Note: the PDK is modified. The flow below ran on IHP SG13G2 with a modified .lib file, in which the cells' delays, pin capacitances and power were randomly rescaled. The results are therefore not those of the original IHP SG13G2. The other PDK files (.lef, .gds, wire RC) are unchanged.

### config.mk
export PLATFORM = ihp-sg13g2
export DESIGN_NAME = move_sequencer
export DESIGN_NICKNAME = d
export VERILOG_FILES = /design/src/rtl/move_sequencer.sv
export SDC_FILE = /design/constraint.sdc
export NUM_CORES = 1
export LEC_CHECK = 0
export BUFFER_PORTS_ARGS = -buffer_cell sg13g2_buf_4
export CAP_MARGIN = 20
export CORE_MARGIN = 18
export CORE_UTILIZATION = 50
export DETAILED_ROUTE_END_ITERATION = 12
export HOLD_SLACK_MARGIN = 0.02
export LIB_FILES = /design/modified/sg13g2_stdcell_typ_1p20V_25C.lib
export PLACE_DENSITY = 0.78
export SLEW_MARGIN = 20
export SYNTH_ARGS = -nofsm -noshare
export SYNTH_HDL_FRONTEND = slang
export SYNTH_SLANG_ARGS = --single-unit
### constraint.sdc
create_clock -name clk -period 1.49 [get_ports clk]
set_input_delay 0.298 -clock clk [delete_from_list [all_inputs] [get_ports clk]]
set_output_delay 0.298 -clock clk [all_outputs]
set_load 0.01 [all_outputs]
### src/rtl/move_sequencer.sv
// rtl/move_sequencer.sv - stores a move program and replays it as one-hot n/s/e/w pulses into the game FSM
module move_sequencer #(
  parameter int  DEPTH = 16,
  parameter int  GAP   = 2,
  localparam int CW    = $clog2(DEPTH + 1)
) (
  input  logic          clk,
  input  logic          reset,
  input  logic          load_valid,
  input  logic [1:0]    load_dir,
  output logic          load_ready,
  input  logic          flush,
  input  logic          start,
  input  logic          clear,
  input  logic          d,
  input  logic          win,
  output logic          game_reset,
  output logic          n,
  output logic          s,
  output logic          e,
  output logic          w,
  output logic          busy,
  output logic          done,
  output logic [1:0]    result,
  output logic [CW-1:0] count,
  output logic [CW-1:0] moves_issued
);

  localparam int AW = (DEPTH > 1) ? $clog2(DEPTH) : 1;
  localparam int GW = $clog2(GAP + 1);
  localparam logic [CW-1:0] DEPTH_C = CW'(DEPTH);
  localparam logic [GW-1:0] GAP_C   = GW'(GAP);
  localparam logic [1:0] RES_NONE = 2'b00;
  localparam logic [1:0] RES_WIN  = 2'b01;
  localparam logic [1:0] RES_DEAD = 2'b10;
  localparam logic [1:0] RES_EXH  = 2'b11;

  typedef enum logic [2:0] {S_IDLE, S_GRST, S_ISSUE, S_GAP, S_DONE} state_t;

  state_t        state, state_nxt;
  logic [1:0]    mem [DEPTH];
  logic [CW-1:0] rd_ptr;
  logic [GW-1:0] gap_cnt;
  logic [1:0]    cur_dir;
  logic          has_room, outcome, gap_last, more, load_fire;

  assign has_room  = count < DEPTH_C;
  assign outcome   = win | d;
  assign gap_last  = gap_cnt == GW'(1);
  assign more      = rd_ptr < count;
  assign cur_dir   = mem[rd_ptr[AW-1:0]];
  // flush and start both outrank a coincident load
  assign load_fire = (state == S_IDLE) && !flush && !start && load_valid && has_room;

  always_ff @(posedge clk) begin
    if (reset) state <= S_IDLE;
    else       state <= state_nxt;
  end

  always_comb begin
    state_nxt = state;
    case (state)
      S_IDLE:
        if (!flush && start) state_nxt = (count == '0) ? S_DONE : S_GRST;
      S_GRST:  state_nxt = S_ISSUE;
      S_ISSUE: state_nxt = outcome ? S_DONE : S_GAP;
      S_GAP:
        if (outcome)       state_nxt = S_DONE;
        else if (gap_last) state_nxt = more ? S_ISSUE : S_DONE;
      S_DONE:
        if (clear) state_nxt = S_IDLE;
      default: state_nxt = S_IDLE;
    endcase
  end

  always_comb begin
    load_ready = 1'b0;
    game_reset = 1'b0;
    n = 1'b0; s = 1'b0; e = 1'b0; w = 1'b0;
    busy = 1'b0;
    done = 1'b0;
    case (state)
      S_IDLE: load_ready = has_room;
      S_GRST: begin game_reset = 1'b1; busy = 1'b1; end
      S_ISSUE: begin
        busy = 1'b1;
        case (cur_dir)
          2'b00:   n = 1'b1;
          2'b01:   s = 1'b1;
          2'b10:   e = 1'b1;
          default: w = 1'b1;
        endcase
      end
      S_GAP:  busy = 1'b1;
      S_DONE: done = 1'b1;
      default: ;
    endcase
  end

  // win outranks dead when both are seen in the same cycle
  always_ff @(posedge clk) begin
    if (reset) begin
      count        <= '0;
      rd_ptr       <= '0;
      moves_issued <= '0;
      result       <= RES_NONE;
      gap_cnt      <= '0;
    end else begin
      case (state)
        S_IDLE:
          if (flush) begin
            count        <= '0;
            moves_issued <= '0;
          end else if (start) begin
            if (count == '0) result <= RES_EXH;
            else begin
              rd_ptr       <= '0;
              moves_issued <= '0;
            end
          end else if (load_fire) begin
            count <= count + 1'b1;
          end
        S_ISSUE: begin
          rd_ptr       <= rd_ptr + 1'b1;
          moves_issued <= moves_issued + 1'b1;
          gap_cnt      <= GAP_C;
          if (win)    result <= RES_WIN;
          else if (d) result <= RES_DEAD;
        end
        S_GAP: begin
          gap_cnt <= gap_cnt - 1'b1;
          if (win)                     result <= RES_WIN;
          else if (d)                  result <= RES_DEAD;
          else if (gap_last && !more)  result <= RES_EXH;
        end
        S_DONE:
          if (clear) result <= RES_NONE;
        default: ;
      endcase
    end
  end

  always_ff @(posedge clk) begin
    if (load_fire) mem[count[AW-1:0]] <= load_dir;
  end

endmodule
### ihp-sg13g2_excerpts/config.mk
# Excerpt of ihp-sg13g2/config.mk
# A value set with ?= is a default, which the design's own settings replace.
export DONT_USE_CELLS += \
sg13g2_lgcp_1 \
sg13g2_sighold \
sg13g2_slgcp_1 \
sg13g2_dfrbp_2
export IO_PLACER_V ?= Metal2
export IO_PLACER_H ?= Metal3
export CORE_MARGIN ?= 17.5
export PLACE_DENSITY ?= 0.65
export MIN_ROUTING_LAYER    ?= Metal2
export MAX_ROUTING_LAYER    ?= Metal5
### ihp-sg13g2_excerpts/tech.lef
# Excerpt of ihp-sg13g2/lef/sg13g2_tech.lef
LAYER Metal2
  TYPE ROUTING ;
  DIRECTION VERTICAL ;
  PITCH 0.48 ;
  WIDTH 0.20 ;
END Metal2
LAYER Metal3
  TYPE ROUTING ;
  DIRECTION HORIZONTAL ;
  PITCH 0.42 ;
  WIDTH 0.20 ;
END Metal3
LAYER Metal4
  TYPE ROUTING ;
  DIRECTION VERTICAL ;
  PITCH 0.48 ;
  WIDTH 0.20 ;
END Metal4
LAYER Metal5
  TYPE ROUTING ;
  DIRECTION HORIZONTAL ;
  PITCH 0.42 ;
  WIDTH 0.20 ;
END Metal5
# Excerpt of ihp-sg13g2/lef/sg13g2_stdcell.lef
SITE CoreSite
  CLASS CORE ;
  SIZE 0.48 BY 3.78 ;
END CoreSite
### ihp-sg13g2_excerpts/setRC.tcl
# Excerpt of ihp-sg13g2/setRC.tcl
# Resistance in kohm and capacitance in pF, per um of wire. Final timing uses extracted values instead.
set_layer_rc -layer Metal2 -resistance 2.53519E-03 -capacitance 1.69121E-04
set_layer_rc -layer Metal3 -resistance 1.54329E-03 -capacitance 1.82832E-04
set_layer_rc -layer Metal4 -resistance 6.31424E-04 -capacitance 1.66454E-04
set_layer_rc -layer Metal5 -resistance 6.84051E-04 -capacitance 8.57431E-05
set_wire_rc -signal -resistance 2.07259E-03 -capacitance 1.73072E-04
set_wire_rc -clock -resistance 2.48603E-03 -capacitance 1.44812E-04
### ihp-sg13g2_excerpts/modified/cells.lib
/* Modified .lib (not the original IHP SG13G2 values) */
/* Excerpt of the modified library that the flow read. It holds, for a selection of cell families,
   the type with the most total area after synthesis of run 1. It also covers part of the worst
   setup path after synthesis of run 1. Delay tables are given for some arcs of that path, cut to
   the rows and columns near its slews and loads. Where several tables fit an arc's edges, the
   slowest sets its delay; tables that set no delay on this path are left out. The other tables are
   samples, cut to their first index points. Everything else is left out. */
/* /design/modified/sg13g2_stdcell_typ_1p20V_25C.lib (modified) */
library (sg13g2_stdcell_typ_1p20V_25C) {
  delay_model : table_lookup;
  capacitive_load_unit (1,pf);
  leakage_power_unit : "1pW";
  time_unit : "1ns";
  voltage_unit : "1V";
  nom_voltage : 1.2;
  power_lut_template (POWER_7x7ds1) {
    variable_1 : input_transition_time;
    variable_2 : total_output_net_capacitance;
  }
  lu_table_template (TIMING_DELAY_7x7ds1) {
    variable_1 : input_net_transition;
    variable_2 : total_output_net_capacitance;
  }
  power_lut_template (passive_POWER_7x1ds1) {
    variable_1 : input_transition_time;
  }
  cell (sg13g2_a21oi_1) {
    area : 9.072;
    cell_leakage_power : 62.9624;
    pin (Y) {
      direction : "output";
      function : "!((A1*A2)+B1)";
      timing () {
        related_pin : "B1";
        timing_sense : negative_unate;
        timing_type : combinational;
        when : "(A1 * !A2)";
        cell_fall (TIMING_DELAY_7x7ds1) {
          index_1 ("0.0186, 0.0966");
          index_2 ("0.001, 0.0234, 0.039");
          values ( \
            "0.0247098, 0.0825319, 0.121079", \
            "0.0488938, 0.133781, 0.175693" \
          );
        }
      }
      internal_power () {
        related_pin : "B1";
        rise_power (POWER_7x7ds1) {
          index_1 ("0.0186, 0.0966, 0.174");
          index_2 ("0.001, 0.0234");
          values ( \
            "0.00182997, 0.00219508", \
            "0.00178146, 0.00199201", \
            "0.00190712, 0.00192954" \
          );
        }
      }
    }
    pin (A1) {
      direction : "input";
      capacitance : 0.00313448;
    }
    pin (A2) {
      direction : "input";
      capacitance : 0.00317147;
    }
    pin (B1) {
      direction : "input";
      capacitance : 0.00299342;
    }
  }
  cell (sg13g2_and2_1) {
    area : 9.072;
    cell_leakage_power : 82.566;
    pin (X) {
      direction : "output";
      function : "(A*B)";
      timing () {
        related_pin : "A";
        timing_sense : positive_unate;
        timing_type : combinational;
        cell_rise (TIMING_DELAY_7x7ds1) {
          index_1 ("0.0186, 0.0966, 0.174");
          index_2 ("0.001, 0.0234");
          values ( \
            "0.0450823, 0.0918558", \
            "0.0669713, 0.114407", \
            "0.0813355, 0.129333" \
          );
        }
      }
    }
    pin (A) {
      direction : "input";
      capacitance : 0.00279682;
    }
    pin (B) {
      direction : "input";
      capacitance : 0.00278973;
    }
  }
  cell (sg13g2_buf_1) {
    area : 7.2576;
    cell_leakage_power : 94.8726;
    pin (X) {
      direction : "output";
      function : "A";
    }
    pin (A) {
      direction : "input";
      capacitance : 0.0024671;
    }
  }
  cell (sg13g2_buf_2) {
    area : 9.072;
    pin (X) {
      direction : "output";
      function : "A";
      timing () {
        related_pin : "A";
        timing_sense : positive_unate;
        timing_type : combinational;
        cell_rise (TIMING_DELAY_7x7ds1) {
          index_1 ("0.0186, 0.0966");
          index_2 ("0.0468, 0.078, 0.1296");
          values ( \
            "0.141346, 0.190363, 0.270948", \
            "0.18449, 0.233453, 0.313982" \
          );
        }
      }
    }
    pin (A) {
      direction : "input";
      capacitance : 0.00285499;
    }
  }
  cell (sg13g2_dfrbpq_1) {
    area : 48.9888;
    cell_leakage_power : 204.206;
    pin (Q) {
      direction : "output";
      function : "IQ";
      timing () {
        related_pin : "CLK";
        timing_sense : non_unate;
        timing_type : rising_edge;
        cell_rise (TIMING_DELAY_7x7ds1) {
          index_1 ("0.0186, 0.0966, 0.174");
          index_2 ("0.001, 0.0234, 0.039");
          values ( \
            "0.112545, 0.15952, 0.190708", \
            "0.139596, 0.186985, 0.218256", \
            "0.158077, 0.20538, 0.236643" \
          );
        }
      }
    }
    pin (CLK) {
      direction : "input";
      capacitance : 0.00254811;
      internal_power () {
        rise_power (passive_POWER_7x1ds1) {
          index_1 ("0.0186, 0.0966");
          values ( \
            "0.0104945, 0.0101275" \
          );
        }
      }
    }
    pin (D) {
      direction : "input";
      capacitance : 0.00130605;
    }
    pin (RESET_B) {
      direction : "input";
      capacitance : 0.00467973;
    }
    ff (IQ,IQN) {
      clear : "RESET_B'";
      clocked_on : "CLK";
      next_state : "D";
    }
  }
  cell (sg13g2_inv_1) {
    area : 5.4432;
    cell_leakage_power : 53.5527;
    pin (Y) {
      direction : "output";
      function : "!(A)";
      timing () {
        related_pin : "A";
        timing_sense : negative_unate;
        timing_type : combinational;
        cell_rise (TIMING_DELAY_7x7ds1) {
          index_1 ("0.0186, 0.0966");
          index_2 ("0.001, 0.0234, 0.039");
          values ( \
            "0.0232381, 0.0959335, 0.144795", \
            "0.0450117, 0.143938, 0.194746" \
          );
        }
      }
    }
    pin (A) {
      direction : "input";
      capacitance : 0.00341227;
    }
  }
  cell (sg13g2_mux2_1) {
    area : 18.144;
    cell_leakage_power : 145.34;
    pin (X) {
      direction : "output";
      function : "(!S*A0)+(S*A1)";
      internal_power () {
        related_pin : "S";
        rise_power (POWER_7x7ds1) {
          index_1 ("0.0186, 0.0966, 0.174");
          index_2 ("0.001, 0.0234");
          values ( \
            "0.00653527, 0.00680931", \
            "0.00646951, 0.00672965", \
            "0.00644705, 0.00665621" \
          );
        }
      }
    }
    pin (A0) {
      direction : "input";
      capacitance : 0.00241908;
    }
    pin (A1) {
      direction : "input";
      capacitance : 0.00250961;
    }
    pin (S) {
      direction : "input";
      capacitance : 0.00439377;
    }
  }
  cell (sg13g2_mux4_1) {
    area : 38.1024;
    pin (X) {
      direction : "output";
      function : "(A0*(!S0*!S1))+(A1*(S0*!S1))+(A2*(!S0*S1))+(A3*(S0*S1))";
      timing () {
        related_pin : "S0";
        timing_sense : negative_unate;
        timing_type : combinational;
        when : "(A2 * !A3 * S1)";
        cell_fall (TIMING_DELAY_7x7ds1) {
          index_1 ("0.0186, 0.0966, 0.174, 0.3294");
          index_2 ("0.001, 0.0234");
          values ( \
            "0.210422, 0.297841", \
            "0.253182, 0.340449", \
            "0.28046, 0.367632", \
            "0.320596, 0.407562" \
          );
        }
      }
    }
    pin (A0) {
      direction : "input";
      capacitance : 0.00242069;
    }
    pin (A1) {
      direction : "input";
      capacitance : 0.00240097;
    }
    pin (A2) {
      direction : "input";
      capacitance : 0.00241951;
    }
    pin (A3) {
      direction : "input";
      capacitance : 0.00247324;
    }
    pin (S0) {
      direction : "input";
      capacitance : 0.00717644;
    }
    pin (S1) {
      direction : "input";
      capacitance : 0.0043657;
    }
  }
  cell (sg13g2_nand2_1) {
    area : 7.2576;
    cell_leakage_power : 70.6837;
    pin (Y) {
      direction : "output";
      function : "!(A*B)";
      timing () {
        related_pin : "A";
        timing_sense : negative_unate;
        timing_type : combinational;
        cell_rise (TIMING_DELAY_7x7ds1) {
          index_1 ("0.0186, 0.0966");
          index_2 ("0.001, 0.0234");
          values ( \
            "0.016357, 0.0625394", \
            "0.031468, 0.0932494" \
          );
        }
      }
    }
    pin (A) {
      direction : "input";
      capacitance : 0.00323224;
    }
    pin (B) {
      direction : "input";
      capacitance : 0.00333549;
    }
  }
  cell (sg13g2_nor2_1) {
    area : 7.2576;
    cell_leakage_power : 52.2418;
    pin (Y) {
      direction : "output";
      function : "!(A+B)";
      timing () {
        related_pin : "B";
        timing_sense : negative_unate;
        timing_type : combinational;
        cell_rise (TIMING_DELAY_7x7ds1) {
          index_1 ("0.0186, 0.0966");
          index_2 ("0.001, 0.0234, 0.039");
          values ( \
            "0.0361526, 0.171242, 0.263137", \
            "0.0594847, 0.207252, 0.299249" \
          );
        }
      }
    }
    pin (A) {
      direction : "input";
      capacitance : 0.00310149;
    }
    pin (B) {
      direction : "input";
      capacitance : 0.00297744;
    }
  }
  cell (sg13g2_o21ai_1) {
    area : 9.072;
    cell_leakage_power : 100.046;
    pin (Y) {
      direction : "output";
      function : "!((A1+A2)*B1)";
      timing () {
        related_pin : "A1";
        timing_sense : negative_unate;
        timing_type : combinational;
        cell_rise (TIMING_DELAY_7x7ds1) {
          index_1 ("0.0186, 0.0966");
          index_2 ("0.001, 0.0234");
          values ( \
            "0.0421101, 0.140885", \
            "0.0600694, 0.1613" \
          );
        }
      }
    }
    pin (A1) {
      direction : "input";
      capacitance : 0.00343898;
    }
    pin (A2) {
      direction : "input";
      capacitance : 0.00340741;
    }
    pin (B1) {
      direction : "input";
      capacitance : 0.00327382;
    }
  }
  cell (sg13g2_or3_1) {
    area : 12.7008;
    cell_leakage_power : 52.4269;
    pin (X) {
      direction : "output";
      function : "(A+B+C)";
      timing () {
        related_pin : "A";
        timing_sense : positive_unate;
        timing_type : combinational;
        cell_rise (TIMING_DELAY_7x7ds1) {
          index_1 ("0.0186, 0.0966");
          index_2 ("0.001, 0.0234");
          values ( \
            "0.0490629, 0.10047", \
            "0.0801359, 0.131843" \
          );
        }
      }
    }
    pin (A) {
      direction : "input";
      capacitance : 0.00259423;
    }
    pin (B) {
      direction : "input";
      capacitance : 0.00252763;
    }
    pin (C) {
      direction : "input";
      capacitance : 0.00240308;
    }
  }
  cell (sg13g2_tiehi) {
    area : 7.2576;
    cell_leakage_power : 36.001;
    pin (L_HI) {
      direction : "output";
      function : "1";
    }
  }
  cell (sg13g2_xor2_1) {
    area : 14.5152;
    cell_leakage_power : 157.094;
    pin (X) {
      direction : "output";
      function : "(A^B)";
      timing () {
        related_pin : "A";
        timing_sense : non_unate;
        timing_type : combinational;
        cell_rise (TIMING_DELAY_7x7ds1) {
          index_1 ("0.0186, 0.0966");
          index_2 ("0.001, 0.0234");
          values ( \
            "0.0411083, 0.133467", \
            "0.0611377, 0.156637" \
          );
        }
      }
    }
    pin (A) {
      direction : "input";
      capacitance : 0.00683687;
    }
    pin (B) {
      direction : "input";
      capacitance : 0.00611138;
    }
  }
}
# results with the modified .lib
# Cells and area after synthesis of run 1, for the excerpt's cell types
[synth_cell_usage]
columns = ["cell_type", "n", "total_area_um2"]
rows = [
  ["dfrbpq_1", 58, 2841.4],
  ["mux2_1", 41, 743.9],
  ["mux4_1", 8, 304.8],
  ["a21oi_1", 24, 217.7],
  ["nand2_1", 28, 203.2],
  ["nor2_1", 25, 181.4],
  ["and2_1", 12, 108.9],
  ["o21ai_1", 11, 99.8],
  ["xor2_1", 5, 72.6],
  ["inv_1", 9, 49.0],
  ["buf_1", 6, 43.5],
  ["buf_2", 3, 27.2],
  ["or3_1", 1, 12.7],
  ["tiehi", 1, 7.3],
  ["types not in the excerpt (17)", 58, 658.6],
  ["all cells", 290, 5572.0],
]

# Cell delays on the worst setup path before layout of run 1
# Ideal clock, no wire load.
[synth_launch]
kind = "register to output"
launch_clk_at_ns = 0.0000
[synth_path_arcs]
columns = ["cell_type", "pins", "edges", "input_transition_ns", "output_load_pF", "arc_delay_ns"]
rows = [
  ["dfrbpq_1", "CLK->Q", "rise->rise", 0.0000, 0.0029, 0.1101],
  ["buf_2", "A->X", "rise->rise", 0.0176, 0.0684, 0.1748],
  ["mux4_1", "S0->X", "rise->fall", 0.1655, 0.0025, 0.2832],
  ["mux2_1", "A1->X", "fall->fall", 0.0416, 0.0126, 0.1568],
  ["nor3_1", "B->Y", "fall->rise", 0.0675, 0.0031, 0.1078],
  ["a21oi_1", "B1->Y", "rise->fall", 0.0856, 0.0029, 0.0524],
  ["nor2_1", "B->Y", "fall->rise", 0.0536, 0.0100, 0.1032],
]
[synth_capture]
t_arrival_ns = 0.9881
required_time_ns = 1.1920
path_slack_ns = 0.2039

# results with the modified .lib
==> results of run 1 <==
[worst reg2reg max path, stage delays in order, from the launching register on]
cell and delay [ps]:
dfrbpq_1 170, nor4_2 190, nand3_1 260, nor2_1 290, nand2_1 130, mux2_1 170
[layout by cell type, fill, tap and decap left out, drive strengths merged, types with 3 or more instances in the layout]
master  count
nor2       25
o21ai      11
xor2        5
a221oi      3
tiehi      58
mux4        8
nand2b      8
nand2      28
mux2       41
nor3        9
inv         9
a21oi      24
nand3b      5
buf        70
nor2b       9
a21o        4
nand3       7
and2       12
nand4       3
dfrbpq     58
[stage by stage]
stage               total power, µW  hold WS (ps)
detailed placement             3103         239.4
CTS                            4318         124.1
finish                         4347         130.6
global placement               3075         229.3
global route                   4556         101.4
floorplan                      2840         217.1
[power groups by stage]
stage               clock, µW  combinational [µW]  sequential, µW
finish                   1190                 890            2270
global route             1290                 980            2290
CTS                      1210                 839            2270
detailed placement          0                 807            2300
global placement            0                 785            2290
floorplan                   0                 568            2270
[cells by family after synthesis]
| kind of cell | Yosys count | synth area share |
|---|---|---|
| AO/OA/AOI/OAI | 43 | 0.07586 |
| XOR/XNOR | 7 | 0.01824 |
| buffers and inverters | 19 | 0.02572 |
| flip-flops | 58 | 0.5099 |
| multiplexers | 49 | 0.1882 |
| other | 1 | 0.001303 |
| AND/OR/NAND/NOR | 113 | 0.1807 |
[worst paths after layout]
kind                     startpoint                     end  slack, ps  cells past startpoint
max                        register                       n       -230                      6
min                     load_dir[1]     mem[9][1]$_DFFE_PP_        130                      2
max reg2reg   state[2]$_SDFFE_PP0P_     mem[7][1]$_DFFE_PP_        200                      5
min reg2reg  rd_ptr[4]$_SDFFE_PP0P_  rd_ptr[4]$_SDFFE_PP0P_        250                      2
[area by class of cell]
class	count	area, µm²
Clock buffer	23	446.3
Fill cell	524	3770
Inverter	9	54.43
Multi-Input combinational cell	212	2611
Sequential cell	58	2843
Tie cell	58	420.9
Timing Repair Buffer	47	582.4
[sequential cells by signal, summed over array words and instances, names as in the netlist, named ones only]
signal	count
mem	32
count	5
moves_issued	5
rd_ptr	5
state	3
gap_cnt	2
result	2
[timing repair]
item	4_1_cts	5_1_grt
pin swaps	0	1
setup endpoints to repair	7	7
resized for setup	6	11
setup buffers	4	0
hold endpoints to repair	0	0
[metal layers]
| metal | vias to the layer above | part of all wire |
|---|---|---|
| Metal4 | 0 | 0.027 |
| Metal1 | 1251 | - |
| Metal3 | 55 | 0.43 |
| Metal2 | 1035 | 0.55 |
| Metal5 | - | 0 |
==> flow_metrics.tcl, run 1 <==
set metrics [dict create \
    cts-root-buf "buf_4" \
    fin_crit_sh 1.156 \
    wl_metal2_mm 5.366 \
    cts_hold_buffers 0 \
    nNetsFinal 413 \
    diodes 0 \
    final.setup.tns_ps -817.7 \
    critical_path.cell_chain "mux4_1, mux2_2, nor3_2, a21oi_1, nor2_1, buf_4" \
    top_usage_layer "Metal2" \
    ys_ff_latch 58 \
    post-route-drc-count 0 \
    finalCriticalPeriod_ps 1722 \
    layout-drive-gt1-share 0.1695 \
    pre_cts_ws_ps 70.41 \
    end_kind "primary output" \
    routabilityCongestion 0.5233 \
    gr-total-overflow 0 \
    crit_fanout 8 \
    yosysSeqAreaShare 0.5099 \
    critical-path-slowest-cell "mux4_1" \
    hold_violations 0 \
    core_area_um2 10730 \
    cp.arrival_ps 1420 \
    grt_first_pass_wirelength_mm 16.01 \
    final_core_util 0.6486 \
    yosysMostFrequentCell "dfrbpq_1" \
    yosysUniqueCellTypes 31 \
    port_buffers 29 \
    yosys.area.top_type_share 0.5099 \
    cp_num_buf_inv 1 \
    critical-path-top-delay-family "multiplexers" \
    relSlewSlack 0.8694 \
    use_metal3 0.1119 \
    io_pins 30 \
    ys.flop_type "dfrbpq_1" \
    total_leakage_power_uw 0.1739 \
    area_growth_pct 24.88 \
    ys_top_cells_by_count "dfrbpq_1 (58), mux2_1 (41), nand2_1 (28)" \
    cp.required_ps 1190 \
    setup_viol 4 \
    drv_fanout 1 \
    grt_max_degree 17 \
    post_dp_cell_area_um2 6414 \
    cp-start-kind "register" \
    route.metal3.wl_mm 4.196 \
    hpwl_mm 7.638 \
    firstDrtPassIters 5 \
    synthTopCellsByArea "dfrbpq_1 (51%), mux2_1 (13%), mux4_1 (5.5%), a21oi_1 (3.9%), nand2_1 (3.6%)" \
    worstMarginPinSlew_ps 327.5 \
    num_vias 2341 \
    cts_sinks 58 \
    pwr-share-clk 0.273 \
    num_rows 27 \
    cts_buffers 17 \
    hold_class "input pin to register" \
    grt_pass1_vias 2475 \
    dieArea_um2 20040 \
    fin_cells 407 \
    crit_type "register to primary output" \
    wl_mm 9.830 \
    start_util 0.5194 \
    antenna_found_initial 0 \
    cts_tree "built" \
    cts.clk_slew.worst_paths_ps 40 \
    fin_ws_ps -232.0 \
    taps 0 \
    p_per_area_nw_per_um2 624.8 \
    metal2_usage 0.1928 \
    drt-wirelength-per-cell_um 24.15 \
    p_comb_frac 0.205 \
    yosysWarnings 1 \
    grtUsagemetal4 0.001638 \
    netlist_instances 290 \
    wl_metal4_um 267 \
    intPower_uw 3320 \
    drt_iter0_drc 118 \
    clockBufferDepth 2 \
    fmax_mhz 580.7 \
    fin_skew_ps 2.672 \
    avgViaCountPerCell 5.752 \
    dieWidth_um 141.6 \
    p_sw_uw 1027 \
    yosys.area.top_type "dfrbpq_1" \
    cpPeakStageDelay_ps 270 \
    final_area_um2 6958 \
    pwr-share-seq 0.523 \
    drv_cap 0 \
    syn_area_um2 5572 \
    irDropWorstVdd_mv 6.558 \
    die-height_um 141.6 \
    avgSynthCellArea_um2 19.21 \
    grt_usage 0.07413 \
    worstSkewPairLatency_ps 390 \
    dp.cells 380 \
    swShare 0.2362 \
    htreeDepth 4 \
    violations "fanout limit, setup timing" \
    status "complete, but fails checks" \
    slew_viol_final 0 \
    drt.antenna.violating_nets 0 \
    rsz0062_at_grt "true" \
]
No activity file was read; power rests on OpenSTA's default activity.
==> run 2: changes to the inputs <==
--- a/config.mk
+++ b/config.mk
@@ -17,3 +17,4 @@
 export SYNTH_ARGS = -nofsm -noshare
 export SYNTH_HDL_FRONTEND = slang
 export SYNTH_SLANG_ARGS = --single-unit
+export TNS_END_PERCENT = 50
# results with the modified .lib
==> run 2 against run 1 <==
The flow still finishes with violations (fanout limit, setup timing). First-iteration DRC count up 0.85%. Die area unchanged. Design area stayed put. Core utilization did not move.
==> flow_metrics.tcl, run 2 (synthesis gave the netlist of run 1 again) <==
set metrics [dict create \
    drt-wirelength-per-cell_um 24.16 \
    drv_cap 0 \
    largest_reg_flops 32 \
    cpPeakStageDelay_ps 270 \
    antenna_found_initial 0 \
    io_pins 30 \
    layout-drive-gt1-share 0.1695 \
    start_util 0.5194 \
    violations "fanout limit, setup timing" \
    area_growth_pct 24.88 \
    hold_violations 0 \
    cts_tree "built" \
    final_core_util 0.6486 \
    critical-path-top-delay-family "multiplexers" \
    drv_fanout 1 \
    fin_skew_ps 2.888 \
    cts-root-buf "buf_4" \
    setup_viol 4 \
    die-height_um 141.6 \
    grt_usage 0.07413 \
    r2r_cells 5 \
    diodes 0 \
    finalCriticalPeriod_ps 1720 \
    grtUsagemetal4 0.001638 \
    relSlewSlack 0.8690 \
    post-route-drc-count 0 \
    clockBufferDepth 2 \
    cp.required_ps 1190 \
    pre_cts_ws_ps 70.41 \
    hold_slack_ps 133.3 \
    drt.antenna.violating_nets 0 \
    timing.rr.start "state[2]$_SDFFE_PP0P_" \
    crit_cells 6 \
    htreeDepth 4 \
    firstDrtPassIters 5 \
    slew_viol_final 0 \
    cts_sinks 58 \
    dieArea_um2 20040 \
    hold_depth 2 \
    irDropWorstVdd_mv 6.547 \
    cp.arrival_ps 1420 \
    fin_crit_sh 1.154 \
    port_buffers 29 \
    cp_num_buf_inv 1 \
    metal2_usage 0.1928 \
    cts_buffers 17 \
    reg2reg_to "mem[7][1]$_DFFE_PP_" \
    crit_fanout 8 \
    routabilityCongestion 0.5233 \
    layout_common_cells "tiehi (58), dfrbpq_1 (57), mux2_1 (38)" \
    status "complete, but fails checks" \
    grt_max_degree 17 \
    wl_mm 9.832 \
    fin_ws_ps -229.6 \
    dieWidth_um 141.6 \
    cts.clk_slew.worst_paths_ps 40 \
    hold_class "input pin to register" \
    drt_iter0_drc 119 \
    critical_path.cell_chain "mux4_1, mux2_2, nor3_2, a21oi_1, nor2_1, buf_4" \
    total_leakage_power_uw 0.1739 \
    crit_type "register to primary output" \
    gr-total-overflow 0 \
    layout_commonest_cell "tiehi" \
    cp-start-kind "register" \
    num_vias 2339 \
    core_area_um2 10730 \
    hpwl_mm 7.638 \
    fmax_mhz 581.5 \
    grt_first_pass_wirelength_mm 16.01 \
    rsz0062_at_grt "true" \
    avgViaCountPerCell 5.747 \
    final.setup.tns_ps -808.0 \
    grt_pass1_vias 2475 \
    top_usage_layer "Metal2" \
    taps 0 \
    reg2reg_setup_slack_ps 170 \
    num_rows 27 \
    use_metal3 0.1119 \
    end_kind "primary output" \
    nNetsFinal 413 \
    worstSkewPairLatency_ps 390 \
    worstMarginPinSlew_ps 328.4 \
    crit_end "n" \
    critical-path-slowest-cell "mux4_1" \
    p_per_area_nw_per_um2 624.5 \
]
==> run 2: area by class of cell <==
type                    count  area [µm²]
fillers                   524        3770
inverters                   9       54.43
multi-input cells         212        2611
flip-flops and latches     58        2843
tie cells                  58       420.9
clock buffers              23       446.3
repair buffers             47       582.4
==> run 2: how the worst min path moves through the flow <==
stage / startpoint / endpoint / slack (ps)
5_1_grt: load_dir[1] / mem[9][1]$_DFFE_PP_ / 100
3_5_place_dp: rd_ptr[4]$_SDFFE_PP0P_ / rd_ptr[4]$_SDFFE_PP0P_ / 240
6_report: load_dir[1] / mem[9][1]$_DFFE_PP_ / 130
2_1_floorplan: rd_ptr[4]$_SDFFE_PP0P_ / rd_ptr[4]$_SDFFE_PP0P_ / 220
3_3_place_gp: rd_ptr[4]$_SDFFE_PP0P_ / rd_ptr[4]$_SDFFE_PP0P_ / 230
4_1_cts: load_dir[0] / mem[7][0]$_DFFE_PP_ / 120
==> run 2: routing by layer <==
layer	routed length, µm	part of all wire	up-vias
Metal1	-	-	1251
Metal2	5323	0.54	1029
Metal3	4188	0.43	59
Metal4	321	0.033	0
Metal5	0	0	-
==> run 2: worst register-to-register path: stages, from the launching register on <==
cell and delay (ps):
dfrbpq_1 170, nor4_2 190, nand3_1 260, nor2_1 300, nand2_1 140, mux2_1 170
==> run 2: per-stage QoR <==
stage	total power, µW	instance area [µm²]	cells
6_report	4345	6958	407
3_5_place_dp	3103	6414	380
5_1_grt	4556	6958	407
4_1_cts	4318	6915	407
3_3_place_gp	3075	6414	380
2_1_floorplan	2840	5986	347
==> run 2: repair_timing <==
action | in CTS | in global routing
pin swaps | 0 | 1
setup buffers | 4 | 0
hold buffers | 0 | 0
setup endpoints to repair | 7 | 7
gates cloned | 0 | 0
endpoints found under the hold margin | 0 | 0
gates resized for setup | 6 | 11
==> run 2: report_power, final <==
group,internal [µW],switching [µW]
Combinational,413,478
Sequential,2190,87.5
Clock,721,460
Total,3320,1030
==> run 3: changes to the inputs <==
==> constraint.sdc (replaced) <==
create_clock -name clk -period 1.7 [get_ports clk]
set_input_delay 0.34 -clock clk [delete_from_list [all_inputs] [get_ports clk]]
set_output_delay 0.34 -clock clk [all_outputs]
set_load 0.01 [all_outputs]
# results with the modified .lib
==> run 3 against run 2 <==
The run still ends with fanout limit, setup timing unresolved. Die area unchanged. Largest cell class unchanged. Flip-flop and latch count did not move. Combinational power fell by 15%. Clock-buffer cell count unchanged. Critical path depth is 1 higher. Final cell count stayed put. Sequential share of layout area hardly changed. Register-to-register slack better by 250 ps. Sequential power decreased by 12%. Total power is 13% lower. First-iteration DRC count is 12% lower. Wire length decreased by 0.48%.
==> flow_metrics.tcl, run 3 (synthesis gave the netlist of run 1 again) <==
set metrics [dict create \
    drt.antenna.violating_nets 0 \
    num_rows 27 \
    core_area_um2 10730 \
    diodes 0 \
    crit_fanout 8 \
    start_util 0.5194 \
    route.metal3.wl_mm 4.238 \
    area_growth_pct 24.81 \
    gr-total-overflow 0 \
    critical-path-slowest-cell "mux4_1" \
    final_core_util 0.6482 \
    dp.cells 380 \
    dieWidth_um 141.6 \
    port_buffers 29 \
    cts_sinks 58 \
    relSlewSlack 0.8567 \
    fmax_mhz 570.7 \
    cpPeakStageDelay_ps 270 \
    wl_metal2_mm 5.432 \
    largest_reg_flops 32 \
    cts_buffers 17 \
    die-height_um 141.6 \
    wl_metal4_um 114 \
    nNetsFinal 413 \
    grt_usage 0.07271 \
    p_total_uw 3786 \
    drt-wirelength-per-cell_um 24.04 \
    crit_type "register to primary output" \
    layout-drive-gt1-share 0.1695 \
    dieArea_um2 20040 \
    fin_cells 407 \
    multi_input_area_um2 2622 \
    post-route-drc-count 0 \
    hpwl_mm 7.534 \
    antenna_found_initial 0 \
    worstMarginPinSlew_ps 359.2 \
    fin_ws_ps -52.15 \
    worstSkewPairLatency_ps 390 \
    final.setup.tns_ps -161.8 \
    grt_max_degree 17 \
    seqCellArea_um2 2843 \
    cts_tree "built" \
    cp-start-kind "register" \
    critical_path.cell_chain "mux4_1, mux2_2, buf_2, nand3b_1, o21ai_1, and2_1, buf_8" \
    drv_fanout 1 \
    layout_common_cells "tiehi (58), dfrbpq_1 (57), mux2_1 (38)" \
    cp.arrival_ps 1410 \
    violations "fanout limit, setup timing" \
    finalCriticalPeriod_ps 1752 \
    io_pins 30 \
    hold_class "input pin to register" \
    grt_first_pass_wirelength_mm 15.83 \
    end_kind "primary output" \
    p_per_area_nw_per_um2 544.3 \
    setup_viol 4 \
    num_vias 2313 \
    clockBufferDepth 2 \
    cp_num_buf_inv 2 \
    htreeDepth 4 \
    slew_viol_final 0 \
    cts.clk_slew.worst_paths_ps 40 \
    routabilityCongestion 0.5104 \
    avgViaCountPerCell 5.683 \
    grt_pass1_vias 2499 \
    fin_skew_ps 4.674 \
    firstDrtPassIters 4 \
    irDropWorstVdd_mv 5.914 \
    pre_cts_ws_ps 208.2 \
    fin_crit_sh 1.031 \
    critical-path-top-delay-family "multiplexers" \
    cts-root-buf "buf_4" \
    status "complete, but fails checks" \
    drv_cap 0 \
    cts_hold_buffers 0 \
    rsz0062_at_grt "true" \
    hold_violations 0 \
    taps 0 \
    cp.required_ps 1360 \
    layout_commonest_cell "tiehi" \
    wl_mm 9.785 \
    fill_cells 518 \
    total_leakage_power_uw 0.1748 \
    drt_iter0_drc 105 \
]
[run 3: per-layer routing]
layer   part of all wire  up-vias  global-route usage
Metal5                 0        -                   0
Metal4             0.012        0                   0
Metal3              0.43       23              0.1176
Metal2              0.56     1042              0.1804
Metal1                 -     1248                   -
[run 3: per-stage QoR]
stage	hold slack, ps	area (µm²)
after detailed placement	244.8	6414
after CTS	161.8	6916
after floorplan	217.1	5986
after global routing	153.5	6955
final	172.7	6955
after global placement	227.9	6414
[run 3: power breakdown]
part / switching (µW) / internal [µW]
combinational: 411 / 347
clock: 407 / 632
sequential: 72.8 / 1920
[run 3: area by class of cell]
| type | count | share of cell area |
|---|---|---|
| multi-input combinational | 212 | 0.3770 |
| clock buffer | 23 | 0.06418 |
| sequential | 58 | 0.4088 |
| inverter | 9 | 0.007044 |
| tie | 58 | 0.06053 |
| timing repair buffer | 47 | 0.08244 |
[run 3: what timing repair did]
| item | 4_1_cts | 5_1_grt |
|---|---|---|
| resized for setup | 5 | 10 |
| setup endpoints to repair | 4 | 4 |
| pin swaps | 5 | 3 |
| setup buffers | 4 | 0 |
[run 3: worst reg2reg max path, delay by kind of cell (launching register included)]
family | cells | stage delay, ps
AND/OR/NAND/NOR | 4 | 840
multiplexers | 1 | 170
flip-flops | 1 | 180
[run 3: final timing paths]
path / startpoint / end / slack, ps / cells after the start
worst min-delay path: load_dir[1] / mem[12][1]$_DFFE_PP_ / 170 / 2
worst min register to register: gap_cnt[0]$_SDFFE_PP0P_ / gap_cnt[0]$_SDFFE_PP0P_ / 250 / 2
worst max-delay path: register / s / -50 / 7
worst max register to register: count[4]$_SDFFE_PP0P_ / mem[3][0]$_DFFE_PP_ / 420 / 5
